<file path="src/rtl/hit_score_tracker_pkg.sv">
// Shared definitions for the reaction-game scoring stage.
// Holds the game state encoding, BCD digit width and default hit position.
// Also provides a BCD-to-binary helper for threshold compares.
package hit_score_tracker_pkg;

  typedef enum logic {
    ST_PLAY = 1'b0,
    ST_OVER = 1'b1
  } state_t;

  localparam int         BCD_W       = 4;
  localparam logic [2:0] DEF_HIT_POS = 3'd7;

  // Two BCD digits to a binary value in 0..99
  function automatic logic [6:0] bcd_to_bin(input logic [BCD_W-1:0] tens,
                                            input logic [BCD_W-1:0] ones);
    return ({3'b000, tens} * 7'd10) + {3'b000, ones};
  endfunction

endpackage

</file>
<file path="src/rtl/hit_score_tracker_bcd_counter_2digit.sv">
// Two-digit BCD up-counter, saturating at 99.
// Latency: count visible one clk after the increment is sampled.
// Synchronous clear has priority over increment; no backpressure.
module bcd_counter_2digit
  import hit_score_tracker_pkg::*;
(
  input  logic             i_clk,
  input  logic             i_rst_n,
  input  logic             i_inc,
  input  logic             i_clr,
  output logic [BCD_W-1:0] o_ones,
  output logic [BCD_W-1:0] o_tens
);

  logic [BCD_W-1:0] r_ones;
  logic [BCD_W-1:0] r_tens;
  logic             w_at_max;

  assign w_at_max = (r_tens == 4'd9) && (r_ones == 4'd9);

  // Clear, or step the BCD pair with ones->tens carry, holding at 99
  always_ff @(posedge i_clk or negedge i_rst_n) begin
    if (!i_rst_n) begin
      r_ones <= '0;
      r_tens <= '0;
    end else if (i_clr) begin
      r_ones <= '0;
      r_tens <= '0;
    end else if (i_inc && !w_at_max) begin
      if (r_ones == 4'd9) begin
        r_ones <= '0;
        r_tens <= r_tens + 4'd1;
      end else begin
        r_ones <= r_ones + 4'd1;
      end
    end
  end

  assign o_ones = r_ones;
  assign o_tens = r_tens;

endmodule

</file>
<file path="src/rtl/hit_score_tracker.sv">
// Scores button presses against the light position; runs the PLAY/OVER game.
// Latency: events sampled at one edge show on the registered outputs after it.
// No backpressure: every press/expiry is resolved in the cycle it is seen.
module hit_score_tracker
  import hit_score_tracker_pkg::*;
#(
  parameter logic [2:0] HIT_POS    = DEF_HIT_POS,
  parameter int         WIN_SCORE  = 10,
  parameter int         MAX_MISSES = 3
) (
  input  logic             clk,
  input  logic             reset,
  input  logic [2:0]       pos,
  input  logic             btn_level,
  output logic [BCD_W-1:0] score_ones,
  output logic [BCD_W-1:0] score_tens,
  output logic [1:0]       misses,
  output logic             hit_pulse,
  output logic             miss_pulse,
  output logic             game_over,
  output logic             win
);

  state_t     r_state;
  logic       r_btn_d;
  logic [2:0] r_pos_d;
  logic       r_armed;
  logic [1:0] r_misses;
  logic       r_hit_pulse;
  logic       r_miss_pulse;
  logic       r_win;

  logic       w_play;
  logic       w_press;
  logic       w_at_hit;
  logic       w_pos_chg;
  logic       w_enter;
  logic       w_leave;
  logic       w_armed_now;
  logic       w_hit;
  logic       w_miss;
  logic       w_restart;
  logic [6:0] w_score_bin;
  logic [1:0] w_misses_nxt;
  logic       w_win_now;
  logic       w_lose_now;
  logic [BCD_W-1:0] w_ones;
  logic [BCD_W-1:0] w_tens;

  assign w_play      = (r_state == ST_PLAY);
  assign w_press     = btn_level & ~r_btn_d;
  assign w_at_hit    = (pos == HIT_POS);
  assign w_pos_chg   = (pos != r_pos_d);
  assign w_enter     = w_pos_chg & w_at_hit;
  assign w_leave     = w_pos_chg & (r_pos_d == HIT_POS);
  // Entering the window arms it in the same cycle, so press-on-entry scores
  assign w_armed_now = r_armed | w_enter;

  // Hit and miss are mutually exclusive: a miss by expiry implies pos left HIT_POS
  assign w_hit     = w_play & w_press & w_at_hit & w_armed_now;
  assign w_miss    = w_play & ((w_press & ~w_at_hit) | (w_leave & r_armed));
  assign w_restart = ~w_play & w_press;

  assign w_score_bin  = bcd_to_bin(w_tens, w_ones);
  assign w_misses_nxt = (r_misses == 2'(MAX_MISSES)) ? r_misses : r_misses + 2'd1;
  assign w_win_now    = w_hit && ((w_score_bin + 7'd1) == 7'(WIN_SCORE));
  assign w_lose_now   = w_miss && (w_misses_nxt == 2'(MAX_MISSES));

  // Previous-cycle copies of the button and position for edge detection
  always_ff @(posedge clk or negedge reset) begin
    if (!reset) begin
      r_btn_d <= 1'b0;
      r_pos_d <= 3'd0;
    end else begin
      r_btn_d <= btn_level;
      r_pos_d <= pos;
    end
  end

  // Game FSM with registered pulses, miss count, window arm and win flag
  always_ff @(posedge clk or negedge reset) begin
    if (!reset) begin
      r_state      <= ST_PLAY;
      r_armed      <= 1'b0;
      r_misses     <= 2'd0;
      r_hit_pulse  <= 1'b0;
      r_miss_pulse <= 1'b0;
      r_win        <= 1'b0;
    end else begin
      r_hit_pulse  <= w_hit;
      r_miss_pulse <= w_miss;
      case (r_state)
        ST_PLAY: begin
          if (w_hit)        r_armed <= 1'b0;
          else if (w_enter) r_armed <= 1'b1;
          else if (w_leave) r_armed <= 1'b0;
          if (w_miss) r_misses <= w_misses_nxt;
          if (w_win_now) begin
            r_state <= ST_OVER;
            r_win   <= 1'b1;
          end else if (w_lose_now) begin
            r_state <= ST_OVER;
            r_win   <= 1'b0;
          end
        end
        ST_OVER: begin
          r_armed <= 1'b0;
          if (w_press) begin
            r_state  <= ST_PLAY;
            r_misses <= 2'd0;
            r_win    <= 1'b0;
          end
        end
        default: r_state <= ST_PLAY;
      endcase
    end
  end

  bcd_counter_2digit u_score (
    .i_clk   (clk),
    .i_rst_n (reset),
    .i_inc   (w_hit),
    .i_clr   (w_restart),
    .o_ones  (w_ones),
    .o_tens  (w_tens)
  );

  assign score_ones = w_ones;
  assign score_tens = w_tens;
  assign misses     = r_misses;
  assign hit_pulse  = r_hit_pulse;
  assign miss_pulse = r_miss_pulse;
  assign game_over  = (r_state == ST_OVER);
  assign win        = r_win;

endmodule

</file>
<file path="config.mk">
export PLATFORM = asap7
export DESIGN_NAME = hit_score_tracker
export DESIGN_NICKNAME = d
export VERILOG_FILES = /design/src/rtl/hit_score_tracker_pkg.sv /design/src/rtl/hit_score_tracker_bcd_counter_2digit.sv /design/src/rtl/hit_score_tracker.sv
export SDC_FILE = /design/constraint.sdc
export NUM_CORES = 1
export LEC_CHECK = 0
export ABC_CLOCK_PERIOD_IN_PS = 340
export BUFFER_PORTS_ARGS = -buffer_cell BUFx3_ASAP7_75t_R
export CELL_PAD_IN_SITES_DETAIL_PLACEMENT = 0
export CELL_PAD_IN_SITES_GLOBAL_PLACEMENT = 1
export CORE_MARGIN = 1.2
export CORE_UTILIZATION = 42
export CORNER = BC
export DETAILED_ROUTE_END_ITERATION = 10
export PLACE_DENSITY_LB_ADDON = 0.1
export RECOVER_POWER = 50
export SKIP_CTS_REPAIR_TIMING = 1
export SLEW_MARGIN = 20
export SYNTH_ARGS = -nofsm -noshare
export SYNTH_HDL_FRONTEND = slang
export SYNTH_SLANG_ARGS = --single-unit
</file>
<file path="constraint.sdc">
# times in ps, capacitances in fF
create_clock -name clk -period 340 [get_ports clk]
set_input_delay 68 -clock clk [delete_from_list [all_inputs] [get_ports clk]]
set_output_delay 68 -clock clk [all_outputs]
set_load 10 [all_outputs]
</file>
# [Word level (Yosys, flattened, before mapping)]
# Cells that the tools add are included.
# Widths: inputs -> output; s select.
[totals] word_cells=75 output_inout_bits=14 inputBits=6 register_bits=19
[classes] n_addsub=5 n_eq_ne=12 n_bitwise=15 multipliers=1 reduce_logical=10 mux=22
[ops] cell="$mux 4" count=6
[ops] cell="$and 1x1->1" count=10
[ops] cell="$mux 1" count=9
[ops] cell="$add 4x1->4 const B" count=2
[ops] cell="$eq 4x4->1 const B" count=2
[ops] cell="$add 7x1->7 const B" count=1
[ops] cell="$add 7x4->7" count=1
[ops] cell="$eq 7x4->1 const B" count=1
[ops] cell="$eq 3x3->1 const B" count=2
[ops] cell="$mul 4x3->6 const B" count=1
[ops] cell="$mux 2" count=3
[ops] cell="$pmux 1 s2" count=3
[ops] cell="$reduce_and 2->1" count=3
[ops] cell="$eq 2x2->1 const B" count=2
[ops] cell="$logic_and 1x1->1" count=4
[ops] cell="$ne 2x1->1 const B" count=2
[ops] cell="$ne 4x1->1 const B" count=1
[ops] cell="$pmux 2 s2" count=1
[ops] cell="$reduce_bool 2->1" count=2
[ops] cell="$ne 3x1->1 const B" count=1
[ops] cell="$ne 3x3->1" count=1
[ops] cell="$not 1->1" count=3
[ops] cell="$add 2x1->2 const B" count=1
[ops] cell="$or 1x1->1" count=2
[ops] cell="$logic_not 1->1" count=1

# [Longest topological paths before layout]
# Gate-level depths: netlist of run 1.
[logic_depth] depth_word=9 ltp_mapped=7 depth_no_buf=5

# [Modules after synthesis]
# Synthesis of run 1 repeated with hierarchy kept, for this count alone.
[unflattened] hier_cells=123 area_unflattened_um2=17.000
[by_module_without_submodules] mod="hit_score_tracker" cells_per_inst=72 instances=1 seq_area_each_um2=4.170 area_per_inst_um2=9.958
[by_module_without_submodules] mod="bcd_counter_2digit" cells_per_inst=51 instances=1 seq_area_each_um2=3.033 area_per_inst_um2=7.042

# [Worst setup path after synthesis of run 1]
# Ideal clock, no wire load.
[synth_timing] path_kind="input-to-reg" startpoint="in pos[2]" endpoint="reg u_score.r_ones[3], in the netlist u_score.o_ones[3]" t_arrival_ps=188.6 required_time_ps=325.3 path_stages=5 path_slack_ps=136.6 setup_ps=14.7 n_path_buf=0 path_cell_list="AND3x1 NAND2x1 AOI211x1 AND5x1 OA31x2"
[synth_between] elab_chain_len=6 word_cells_on_any_way=8 cone_classes="eq/ne: 2; bitwise: 4; reduce/logical: 2"
[synth_rtl] item="from (decl)" line="hit_score_tracker.sv:13" text="input logic [2:0] pos,"
[synth_rtl] item="$ne 3x3->1 / $eq 3x3->1 (equally long branches)" line="hit_score_tracker.sv:53, hit_score_tracker.sv:52"
[synth_rtl] item="$and 1x1->1" line="hit_score_tracker.sv:54" text="assign w_enter = w_pos_chg & w_at_hit;"
[synth_rtl] item="$or 1x1->1" line="hit_score_tracker.sv:57" text="assign w_armed_now = r_armed | w_enter;"
[synth_rtl] item="$and 1x1->1 *" line="hit_score_tracker.sv:60" text="assign w_hit = w_play & w_press & w_at_hit & w_armed_now;"
[synth_rtl] item="$logic_and 1x1->1 *" line="hit_score_tracker_bcd_counter_2digit.sv:29" text="end else if (i_inc && !w_at_max) begin"
[synth_rtl] item="$reduce_bool 2->1 (no source line) *"
[synth_rtl] item="to (signal assigned)" line="hit_score_tracker_bcd_counter_2digit.sv:34" text="r_ones <= r_ones + 4'd1;"
[synth_rtl] item="to (decl)" line="hit_score_tracker_bcd_counter_2digit.sv:15" text="logic [BCD_W-1:0] r_ones;"
# Every way passes the cells marked *; elsewhere a longest branch is shown, timed or not.
# A chain may end at the register's enable or synchronous reset.

# [Worst setup path in the final report of run 1]
[layout_timing] startpoint="reg u_score.r_tens[0], in the netlist u_score.o_tens[0]" endpoint="out score_tens[0]"
[layout_rtl] item="from (decl)" line="hit_score_tracker_bcd_counter_2digit.sv:16" text="logic [BCD_W-1:0] r_tens;"
[layout_rtl] item="from (signal assigned)" line="hit_score_tracker_bcd_counter_2digit.sv:32" text="r_tens <= r_tens + 4'd1;"
[layout_rtl] item="to (decl)" line="hit_score_tracker.sv:16" text="output logic [BCD_W-1:0] score_tens,"
# No word-level cell between the ends.

==> results of run 1 <==
==> cell usage in the layout, fill, tap and decap left out, types with 2 or more instances in the layout <==
cell / n
AO22x1: 3
OA211x2: 3
OR5x1: 3
AND2x2: 2
OR3x1: 4
AND3x1: 11
XNOR2x2: 2
AO21x1: 13
INVx1: 13
BUFx2: 8
AND4x1: 2
AOI211x1: 4
DFFASRHQNx1: 19
NOR2x1: 6
MAJx2: 2
BUFx3: 14
INVx2: 2
OA21x2: 6
OR4x1: 4
OAI21x1: 3
OR2x2: 3
AND5x1: 2
XOR2x2: 4
NAND2x1: 5
TIEHIx1: 19
==> through the flow <==
stage                     instances  power [mW]   util
after floorplan                 154       0.192      -
after global placement          211       0.214  0.505
after detailed placement        211       0.214  0.505
after CTS                       215       0.272  0.515
after global routing            215       0.280  0.514
final                           215       0.269  0.514
==> how the worst min path moves through the flow <==
stage                    from          to  slack [ps]  cells after the start
global route           pos[0]  r_pos_d[0]          31                      1
floorplan           misses[1]   misses[0]          45                      1
global placement    misses[1]   misses[0]          48                      1
CTS                    pos[0]  r_pos_d[0]          31                      1
detailed placement  misses[1]   misses[0]          48                      1
finish                 pos[0]  r_pos_d[0]          33                      1
==> routing by layer <==
metal	vias to the layer above	wire (um)	track usage
M1	522	-	-
M2	787	137	0.117
M3	73	176	0.102
M4	10	26	0.0214
M5	0	7	0.0109
M6	0	0	0
M7	-	0	0
==> where the power goes <==
part	internal, mW	total (mW)	switching [mW]
registers	0.0780	0.0986	0.0206
clock network	0.0318	0.0582	0.0264
logic	0.0410	0.113	0.0717
==> state kept, by name (all words and copies together), names as in the netlist <==
signal and count:
r_pos_d 3, u_score.o_tens 4, game_over 1, u_score.o_ones 4, r_btn_d 1, hit_pulse 1, misses 2, r_armed 1
win 1, miss_pulse 1
==> kinds of logic (layout without fill, tap and decap cells) <==
logic type               count (synthesis)  count (layout)  synth area share
buffers and inverters                   27              40             0.102
other                                    1              19           0.00229
AND/OR/NAND/NOR                         44              44             0.219
flip-flops                              19              19             0.377
adder cells (fa/ha/maj)                  2               2            0.0137
XOR/XNOR                                 6               6            0.0503
AO/OA/AOI/OAI                           37              37             0.236
==> critical path, cell delays in order (launching register included) <==
cell and delay, ps:
DFFASRHQNx1 82, INVx2 25, BUFx3 26
==> cell type report <==
| type | instances | area (um2) |
|---|---|---|
| fillers | 252 | 21.1 |
| multi-input cells | 89 | 9.93 |
| flip-flops and latches | 19 | 7.20 |
| repair buffers | 19 | 1.59 |
| well taps | 48 | 1.40 |
| inverters | 17 | 0.889 |
| tie cells | 19 | 0.831 |
| clock buffers | 4 | 0.452 |
==> metrics.md, run 1 <==
| Metric | Value |
|---|---|
| Status | `complete, no violations` |
| Mapped cell area | `19.1 um2` |
| Post-synth top cells | `19 x DFFASRHQNx1, 13 x AO21x1, 13 x INVx1, 11 x AND3x1` |
| Root Driver | `BUFx2` |
| Layout Nets | `174` |
| Post-synthesis sequential area ratio | `0.377` |
| Routed Antenna Nets | `0` |
| Vias in the first global route | `1220` |
| Crit path time final | `236 ps` |
| Setup TNS Final | `0 ps` |
| Final GP Congestion | `0.485` |
| Drt pass-1 iters | `2` |
| VDD IR max | `0.00248 V` |
| Final Setup Violations | `0` |
| Routed len/inst | `1.62 um` |
| CTS clk-pin slew, worst paths | `24 ps` |
| CTS tree | `built` |
| WHS | `32.8 ps` |
| CP startpoint kind | `flop` |
| Place WS | `117 ps` |
| DR vias | `1392` |
| Kind of critical path | `flop to output port` |
| Finished Cell Area | `22.3 um2` |
| Post-synth top flop | `DFFASRHQNx1` |
| Initial DRC Count | `17` |
| Initial Util | `0.441` |
| Largest net degree at the start of global routing | `20` |
| Slew headroom | `0.710` |
| Total gr overflow | `0` |
| Leading area contributor after synthesis | `DFFASRHQNx1` |
| Share of the synthesized area in the top cell type | `0.377` |
| Clock Path Buffers | `2` |
| Clk_skew | `2.62 ps` |
| Crit path to | `score_tens[0]` |
| Final Cycle Share | `0.695` |
| GRT Overall Usage | `0.0520` |
| Worst setup EP type | `output port` |
| IO Pins | `20` |
| Area grow syn2layout | `16.5%` |
| Rows | `24` |
| IO Port Bufs | `19` |
| Setup ws final | `104 ps` |
| Post-DP HPWL | `269 um` |
| Die area | `83.7 um2` |
| Register bit total from synthesis | `19` |
| Async SR Flop Fraction | `1.00` |
| Dominant cell by count in the synthesized netlist | `DFFASRHQNx1` |
| Leakage | `11.2 nW` |
| H-tree depth | `1` |
| Drt drc | `0` |
| Final WL | `348 um` |
| RSZ-0062 raised after global routing | `false` |
| Ant diodes | `0` |
| Slew @ Worst Pin | `92.9 ps` |
| Library cells used by synthesis | `36` |
| # Max-Cap Violations | `0` |
| Core area | `43.4 um2` |
| Total CTS buffers | `3` |
| Reg-to-reg slack, setup | `120 ps` |
| Final Hold Vio Count | `0` |
| Reg2reg start | `u_score.o_tens[0]` |
| HP Class | `input port to flop` |
| Die W | `9.15 um` |
| Placement-stage cell area | `21.9 um2` |
| Synthesized area per cell | `0.141 um2` |
| Reg2reg end | `u_score.o_ones[3]` |
| Clock latency on the worst-skew pair | `34 ps` |
| R2R depth | `5` |
| Die height | `9.15 um` |
| CP startpoint | `u_score.o_tens[0]` |
| CP Max Fanout | `15` |
| Sink Count | `19` |
| Max Fclk | `4230 MHz` |
| P per Cell Area | `12100 nW/um2` |
| YS warnings | `1` |
| Avg Vias per Cell | `6.47` |
| Share of cells above drive strength 1 | `0.323` |
| Cells after Synth | `136` |
| Arrival time at the worst endpoint | `168 ps` |
| Max Slew Vio Count | `0` |
| First-pass GRT wire length | `581 um` |
| Req. time, crit path | `272 ps` |
| Largest cells by area after synthesis | `DFFASRHQNx1 38%, AO21x1 5.9%, AND3x1 5.0%, AOI211x1 3.7%, XOR2x2 3.4%` |
No activity file was read; power rests on OpenSTA's default activity.
==> run 2: changes to the inputs <==
- ABC_AREA: unset -> 1
- ABC_CLOCK_PERIOD_IN_PS: 340 -> 200
- clock period: 340 -> 200 ps (I/O delays scaled with it)
==> metrics.md, run 2 <==
| Metric | Value |
|---|---|
| Crit-path cells | `BUFx3 > INVx2 > BUFx3 (was INVx2 > BUFx3)` |
| Total CTS buffers | `3 (unchanged)` |
| Post-synth top flop | `DFFASRHQNx1 (unchanged)` |
| Leading area contributor after synthesis | `DFFASRHQNx1 (unchanged)` |
| Final Setup Violations | `0 (unchanged)` |
| Routed len/inst | `1.42 um (was 1.62 um)` |
| CTS tree | `built (unchanged)` |
| Arrival time at the worst endpoint | `154 ps (was 168 ps)` |
| M4 WL | `21 um (was 26 um)` |
| Filler cells | `313 (was 252)` |
| YS warnings | `1 (unchanged)` |
| Final GP Congestion | `0.578 (was 0.485)` |
| Core area | `50.4 um2 (was 43.4 um2)` |
| Initial Util | `0.437 (was 0.441)` |
| Drt pass-1 iters | `3 (was 2)` |
| Post-DP HPWL | `332 um (was 269 um)` |
| Root Driver | `BUFx2 (unchanged)` |
| Dominant cell by count in the synthesized netlist | `INVx1 (was DFFASRHQNx1)` |
| Avg Vias per Cell | `5.50 (was 6.47)` |
| P per Cell Area | `27900 nW/um2 (was 12100 nW/um2)` |
| Final Cycle Share | `0.968` |
| Clock Path Buffers | `2 (unchanged)` |
| Die height | `9.64 um (was 9.15 um)` |
| Status | `complete, no violations (unchanged)` |
| Die area | `93.0 um2 (was 83.7 um2)` |
| Leakage | `16.3 nW (was 11.2 nW)` |
| Rows | `26 (was 24)` |
| Req. time, crit path | `160 ps (was 272 ps)` |
| Slew @ Worst Pin | `63.5 ps (was 92.9 ps)` |
| CTS clk-pin slew, worst paths | `27 ps (was 24 ps)` |
| Most frequent cells in the layout | `32 x BUFx3, 22 x INVx1, 21 x OAI21x1, 19 x DFFASRHQNx1, 19 x TIEHIx1 (was 19 x DFFASRHQNx1, 19 x TIEHIx1, 14 x BUFx3, 13 x INVx1, 13 x AO21x1)` |
| WHS | `3.61 ps (was 32.8 ps)` |
| IO Pins | `20 (unchanged)` |
| Largest cells by area after synthesis | `DFFASRHQNx1 33%, OAI21x1 11%, NOR2x1 7.1%, NAND2x1 6.7%, XOR2x2 6.5% (was DFFASRHQNx1 38%, AO21x1 5.9%, AND3x1 5.0%, AOI211x1 3.7%, XOR2x2 3.4%)` |
| Final WL | `395 um (was 348 um)` |
| Clock latency on the worst-skew pair | `35 ps (was 34 ps)` |
| CP startpoint kind | `flop (unchanged)` |
| Crit path time final | `194 ps` |
| Cells after Synth | `172 (was 136)` |
| Uppermost layer routed | `M5 (unchanged)` |
| Initial DRC Count | `6 (was 17)` |
| Worst setup EP type | `output port (unchanged)` |
| # Max-Cap Violations | `0 (unchanged)` |
| Share of cells above drive strength 1 | `0.363 (was 0.323)` |
| Largest net degree at the start of global routing | `20 (unchanged)` |
| Total power | `769 uW (was 269 uW)` |
| Vias in the first global route | `1512 (was 1220)` |
| Routed Antenna Nets | `0 (unchanged)` |
| WL M2 | `147 um (was 137 um)` |
| Cells after DPL | `267 (was 211)` |
| HP Class | `input port to flop (unchanged)` |
| Kind of critical path | `flop to output port (unchanged)` |
| Sink Count | `19 (unchanged)` |
| Delay of the slowest critical-path stage | `60 ps (was 82 ps)` |
| Final Hold Vio Count | `0 (unchanged)` |
| Post-synthesis sequential area ratio | `0.327 (was 0.377)` |
| VDD IR max | `0.00463 V (was 0.00248 V)` |
| Clk_skew | `3.50 ps (was 2.62 ps)` |
| Library cells used by synthesis | `29 (was 36)` |
| Non-Filler Instances | `278 (was 215)` |
| Area grow syn2layout | `25.2% (was 16.5%)` |
| Register bit total from synthesis | `19 (unchanged)` |
| Layout Nets | `233 (was 174)` |
| Crit path max-delay family | `flip-flops (unchanged)` |
| Synthesized area per cell | `0.128 um2 (was 0.141 um2)` |
| Crit path top cell by count | `BUFx3` |
| Total gr overflow | `0 (unchanged)` |
| Ant diodes | `0 (unchanged)` |
| M3 WL | `213 um (was 176 um)` |
| Most common cell after layout, fill and taps aside | `BUFx3` |
| Drt drc | `0 (unchanged)` |
| IO Port Bufs | `19 (unchanged)` |
| DR vias | `1528 (was 1392)` |
| Slew headroom | `0.802 (was 0.710)` |
| Share of the synthesized area in the top cell type | `0.327 (was 0.377)` |
| Mapped cell area | `22.0 um2 (was 19.1 um2)` |
| Async SR Flop Fraction | `1.00 (unchanged)` |
| Critical path's slowest cell | `DFFASRHQNx1 (unchanged)` |
| CP Max Fanout | `5 (was 15)` |
| First-pass GRT wire length | `646 um (was 581 um)` |
| Max Slew Vio Count | `0 (unchanged)` |
| Worst Path Buf+Inv | `3 (was 2)` |
| Final core occ | `0.547 (was 0.514)` |
| GRT Overall Usage | `0.0562 (was 0.0520)` |
| Post-synth top cells | `22 x INVx1, 21 x OAI21x1, 19 x DFFASRHQNx1, 18 x NOR2x1, 17 x NAND2x1 (was 19 x DFFASRHQNx1, 13 x AO21x1, 13 x INVx1, 11 x AND3x1)` |
| Die W | `9.64 um (was 9.15 um)` |
| Max Fclk | `5160 MHz` |
| H-tree depth | `1 (unchanged)` |
==> run 2: changes by cell type after synthesis, sizes merged, moves of 4 or more <==
cell,change
NOR2,+13
AO21,-11
AND2,+5
AND3,-4
NAND2,+13
XOR2,+5
BUF,-4
AOI21,+8
INV,+14
NAND3,+6
AOI211,-4
OR4,-4
OAI21,+18
==> run 2: cells by family after synthesis <==
group           after synthesis  synth area share
xor+xnor                     10            0.0728
buf+inv                      37            0.0985
flops                        19             0.327
fa+ha+maj                     1           0.00595
compound gates               41             0.210
simple gates                 63             0.284
other cells                   1           0.00198
==> run 2: area by class of cell <==
| class | count | area [um2] | share of cell area |
|---|---|---|---|
| Multi-Input combinational cell | 115 | 12.6 | 0.457 |
| Sequential cell | 19 | 7.20 | 0.261 |
| Timing Repair Buffer | 38 | 3.38 | 0.123 |
| Inverter | 31 | 1.59 | 0.0576 |
| Tap cell | 52 | 1.52 | 0.0549 |
| Tie cell | 19 | 0.831 | 0.0301 |
| Clock buffer | 4 | 0.452 | 0.0164 |
==> run 2: worst paths after layout <==
check / startpoint / cells past startpoint / end / slack [ps]
max: u_score.o_tens[2] / 3 / score_tens[2] / 6
min: btn_level / 1 / r_btn_d / 4
max reg2reg: u_score.o_tens[0] / 8 / game_over / 12
min reg2reg: misses[0] / 1 / misses[0] / 44
max in group asynchronous: reset / 1 / u_score.o_tens[0] / 176
min in group asynchronous: reset / 1 / r_pos_d[2] / 8
==> run 2: per-stage QoR <==
stage	TNS (ps)	area [um2]	setup slack, ps
floorplan	0	22.8	2.33
global placement	0	26.5	5.28
detailed placement	0	26.5	5.14
CTS	0	26.9	2.00
global route	-0.0139	27.6	-0.0139
finish	0	27.6	6.34
==> run 2: routing by layer <==
layer	up-vias	global-route usage
M7	-	0
M6	0	0
M5	0	0.0192
M4	14	0.0180
M3	44	0.126
M2	841	0.107
M1	629	-
==> run 2: where the power goes <==
| part | internal, mW | switching, mW | total, mW |
|---|---|---|---|
| Clock | 0.0542 | 0.0487 | 0.103 |
| Sequential | 0.156 | 0.0394 | 0.195 |
| Combinational | 0.186 | 0.285 | 0.471 |
==> run 3: changes to the inputs <==
- HOLD_SLACK_MARGIN: unset -> 2.0
- RECOVER_POWER: 50 -> unset
==> metrics.md, run 3 (synthesized netlist as in run 2, its figures left out) <==
| Metric | Value |
|---|---|
| Vias in the first global route | `1512 (unchanged)` |
| CTS clk-pin slew, worst paths | `27 ps (about the same)` |
| Crit-path cells | `BUFx3 > INVx2 > BUFx3 (unchanged)` |
| Die height | `9.64 um (unchanged)` |
| CP startpoint kind | `flop (unchanged)` |
| CP Max Fanout | `5 (unchanged)` |
| DR vias | `1539 (was 1528)` |
| Clock Path Buffers | `2 (unchanged)` |
| Initial DRC Count | `6 (unchanged)` |
| Rows | `26 (unchanged)` |
| GRT Overall Usage | `0.0562 (unchanged)` |
| Delay of the slowest critical-path stage | `60 ps (about the same)` |
| Core area | `50.4 um2 (unchanged)` |
| Die area | `93.0 um2 (unchanged)` |
| Final core occ | `0.551 (was 0.547)` |
| Arrival time at the worst endpoint | `154 ps (about the same)` |
| CP startpoint | `u_score.o_tens[2] (unchanged)` |
| Final Hold Vio Count | `0 (unchanged)` |
| Clock latency on the worst-skew pair | `35 ps (about the same)` |
| Crit path max-delay family | `flip-flops (unchanged)` |
| Clk_skew | `3.46 ps (was 3.50 ps)` |
| Post-DP HPWL | `332 um (unchanged)` |
| H-tree depth | `1 (unchanged)` |
| WL M2 | `147 um (unchanged)` |
| Total power | `770 uW (was 769 uW)` |
| M4 WL | `21 um (unchanged)` |
| Slew headroom | `0.840 (was 0.802)` |
| Slew @ Worst Pin | `51.2 ps (was 63.5 ps)` |
| Leakage | `16.4 nW (was 16.3 nW)` |
| Layout Nets | `235 (was 233)` |
| Total gr overflow | `0 (unchanged)` |
| Die W | `9.64 um (unchanged)` |
| Worst Path Buf+Inv | `3 (unchanged)` |
| IO Pins | `20 (unchanged)` |
| Final Setup Violations | `0 (unchanged)` |
| Kind of critical path | `flop to output port (unchanged)` |
| CTS tree | `built (unchanged)` |
| Final Cycle Share | `0.968 (about the same)` |
| Max Slew Vio Count | `0 (unchanged)` |
| Largest net degree at the start of global routing | `20 (unchanged)` |
| Internal Power | `397 uW (was 396 uW)` |
| Most common cell after layout, fill and taps aside | `BUFx3 (unchanged)` |
| Flop pwr share | `0.254 (about the same)` |
| Avg Vias per Cell | `5.50 (about the same)` |
| Worst hold start | `pos[2] (was btn_level)` |
| Drt pass-1 iters | `3 (unchanged)` |
| Critical path's slowest cell | `DFFASRHQNx1 (unchanged)` |
| Most frequent cells in the layout | `33 x BUFx3, 22 x INVx1, 21 x OAI21x1, 19 x DFFASRHQNx1, 19 x TIEHIx1 (was 32 x BUFx3, 22 x INVx1, 21 x OAI21x1, 19 x DFFASRHQNx1, 19 x TIEHIx1)` |
| Status | `complete, no violations (unchanged)` |
| Combinational power share | `0.612 (about the same)` |
| Sink Count | `19 (unchanged)` |
| Req. time, crit path | `160 ps (about the same)` |
| Final WL | `396 um (was 395 um)` |
| Initial Util | `0.437 (unchanged)` |
| Drt drc | `0 (unchanged)` |
| Non-Filler Instances | `280 (was 278)` |
| Crit path top cell by count | `BUFx3 (unchanged)` |
| Root Driver | `BUFx2 (unchanged)` |
| IO Port Bufs | `19 (unchanged)` |
| Sw Pwr | `373 uW (about the same)` |
| Routed len/inst | `1.41 um (was 1.42 um)` |
| Routed Antenna Nets | `0 (unchanged)` |
| Cells after DPL | `267 (unchanged)` |
| Final GP Congestion | `0.578 (unchanged)` |
| Clock network power share | `0.134 (about the same)` |
| Net Sw Frac | `0.484 (was 0.485)` |
| Area grow syn2layout | `25.9% (was 25.2%)` |
| M3 WL | `213 um (unchanged)` |
| Worst setup EP type | `output port (unchanged)` |
| WHS | `13.5 ps (was 3.61 ps)` |
| Filler cells | `310 (was 313)` |
| P per Cell Area | `27700 nW/um2 (was 27900 nW/um2)` |
| First-pass GRT wire length | `646 um (unchanged)` |
| Max Fclk | `5170 MHz (was 5160 MHz)` |
| HP Class | `input port to flop (unchanged)` |
| Reg2reg start | `u_score.o_tens[0] (unchanged)` |
| Crit path time final | `194 ps (about the same)` |
| VDD IR max | `0.00463 V (about the same)` |
| Share of cells above drive strength 1 | `0.368 (was 0.363)` |
| Total CTS buffers | `3 (unchanged)` |
| Ant diodes | `0 (unchanged)` |
| # Max-Cap Violations | `0 (unchanged)` |
run 3: cell types whose count changed in the layout (fill, tap and decap cells not counted), sizes merged:
cell	before	now
BUF	42	44
run 3: layer usage:
metal | track usage | vias to the layer above | share of wire
M1 | - | 633 | -
M4 | 0.0180 | 16 | 0.053
M5 | 0.0192 | 0 | 0.033
M6 | 0 | 0 | 0
M3 | 0.126 | 46 | 0.54
M7 | 0 | - | 0
M2 | 0.107 | 844 | 0.37
run 3: cell type report:
| type | instances | area [um2] | share of cell area |
|---|---|---|---|
| repair buffers | 40 | 3.54 | 0.128 |
| flip-flops and latches | 19 | 7.20 | 0.259 |
| multi-input cells | 115 | 12.6 | 0.455 |
| clock buffers | 4 | 0.452 | 0.0163 |
| inverters | 31 | 1.59 | 0.0572 |
| well taps | 52 | 1.52 | 0.0546 |
| tie cells | 19 | 0.831 | 0.0299 |
run 3: worst paths after layout:
path                                           to  slack (ps)  cells after the start
worst min-delay path                   r_pos_d[2]          13                      2
min in group asynchronous              r_pos_d[2]          15                      2
worst max-delay path                score_tens[2]           6                      3
max in group asynchronous       u_score.o_tens[0]         172                      2
worst min register to register          misses[0]          44                      1
worst max register to register          game_over          12                      8
run 3: stage by stage:
step	instance area [um2]	setup slack, ps	setup TNS, ps
CTS	26.9	2.00	0
detailed placement	26.5	5.14	0
global placement	26.5	5.28	0
floorplan	22.8	2.33	0
global route	27.8	-0.0139	-0.0139
finish	27.8	6.40	0
run 3: power by group through the flow:
| stage | Combinational, mW | Sequential [mW] | Clock (mW) |
|---|---|---|---|
| after detailed placement | 0.465 | 0.200 | 0 |
| final | 0.471 | 0.195 | 0.103 |
| after global placement | 0.462 | 0.199 | 0 |
| after global routing | 0.489 | 0.199 | 0.110 |
| after floorplan | 0.377 | 0.196 | 0 |
| after CTS | 0.466 | 0.196 | 0.104 |
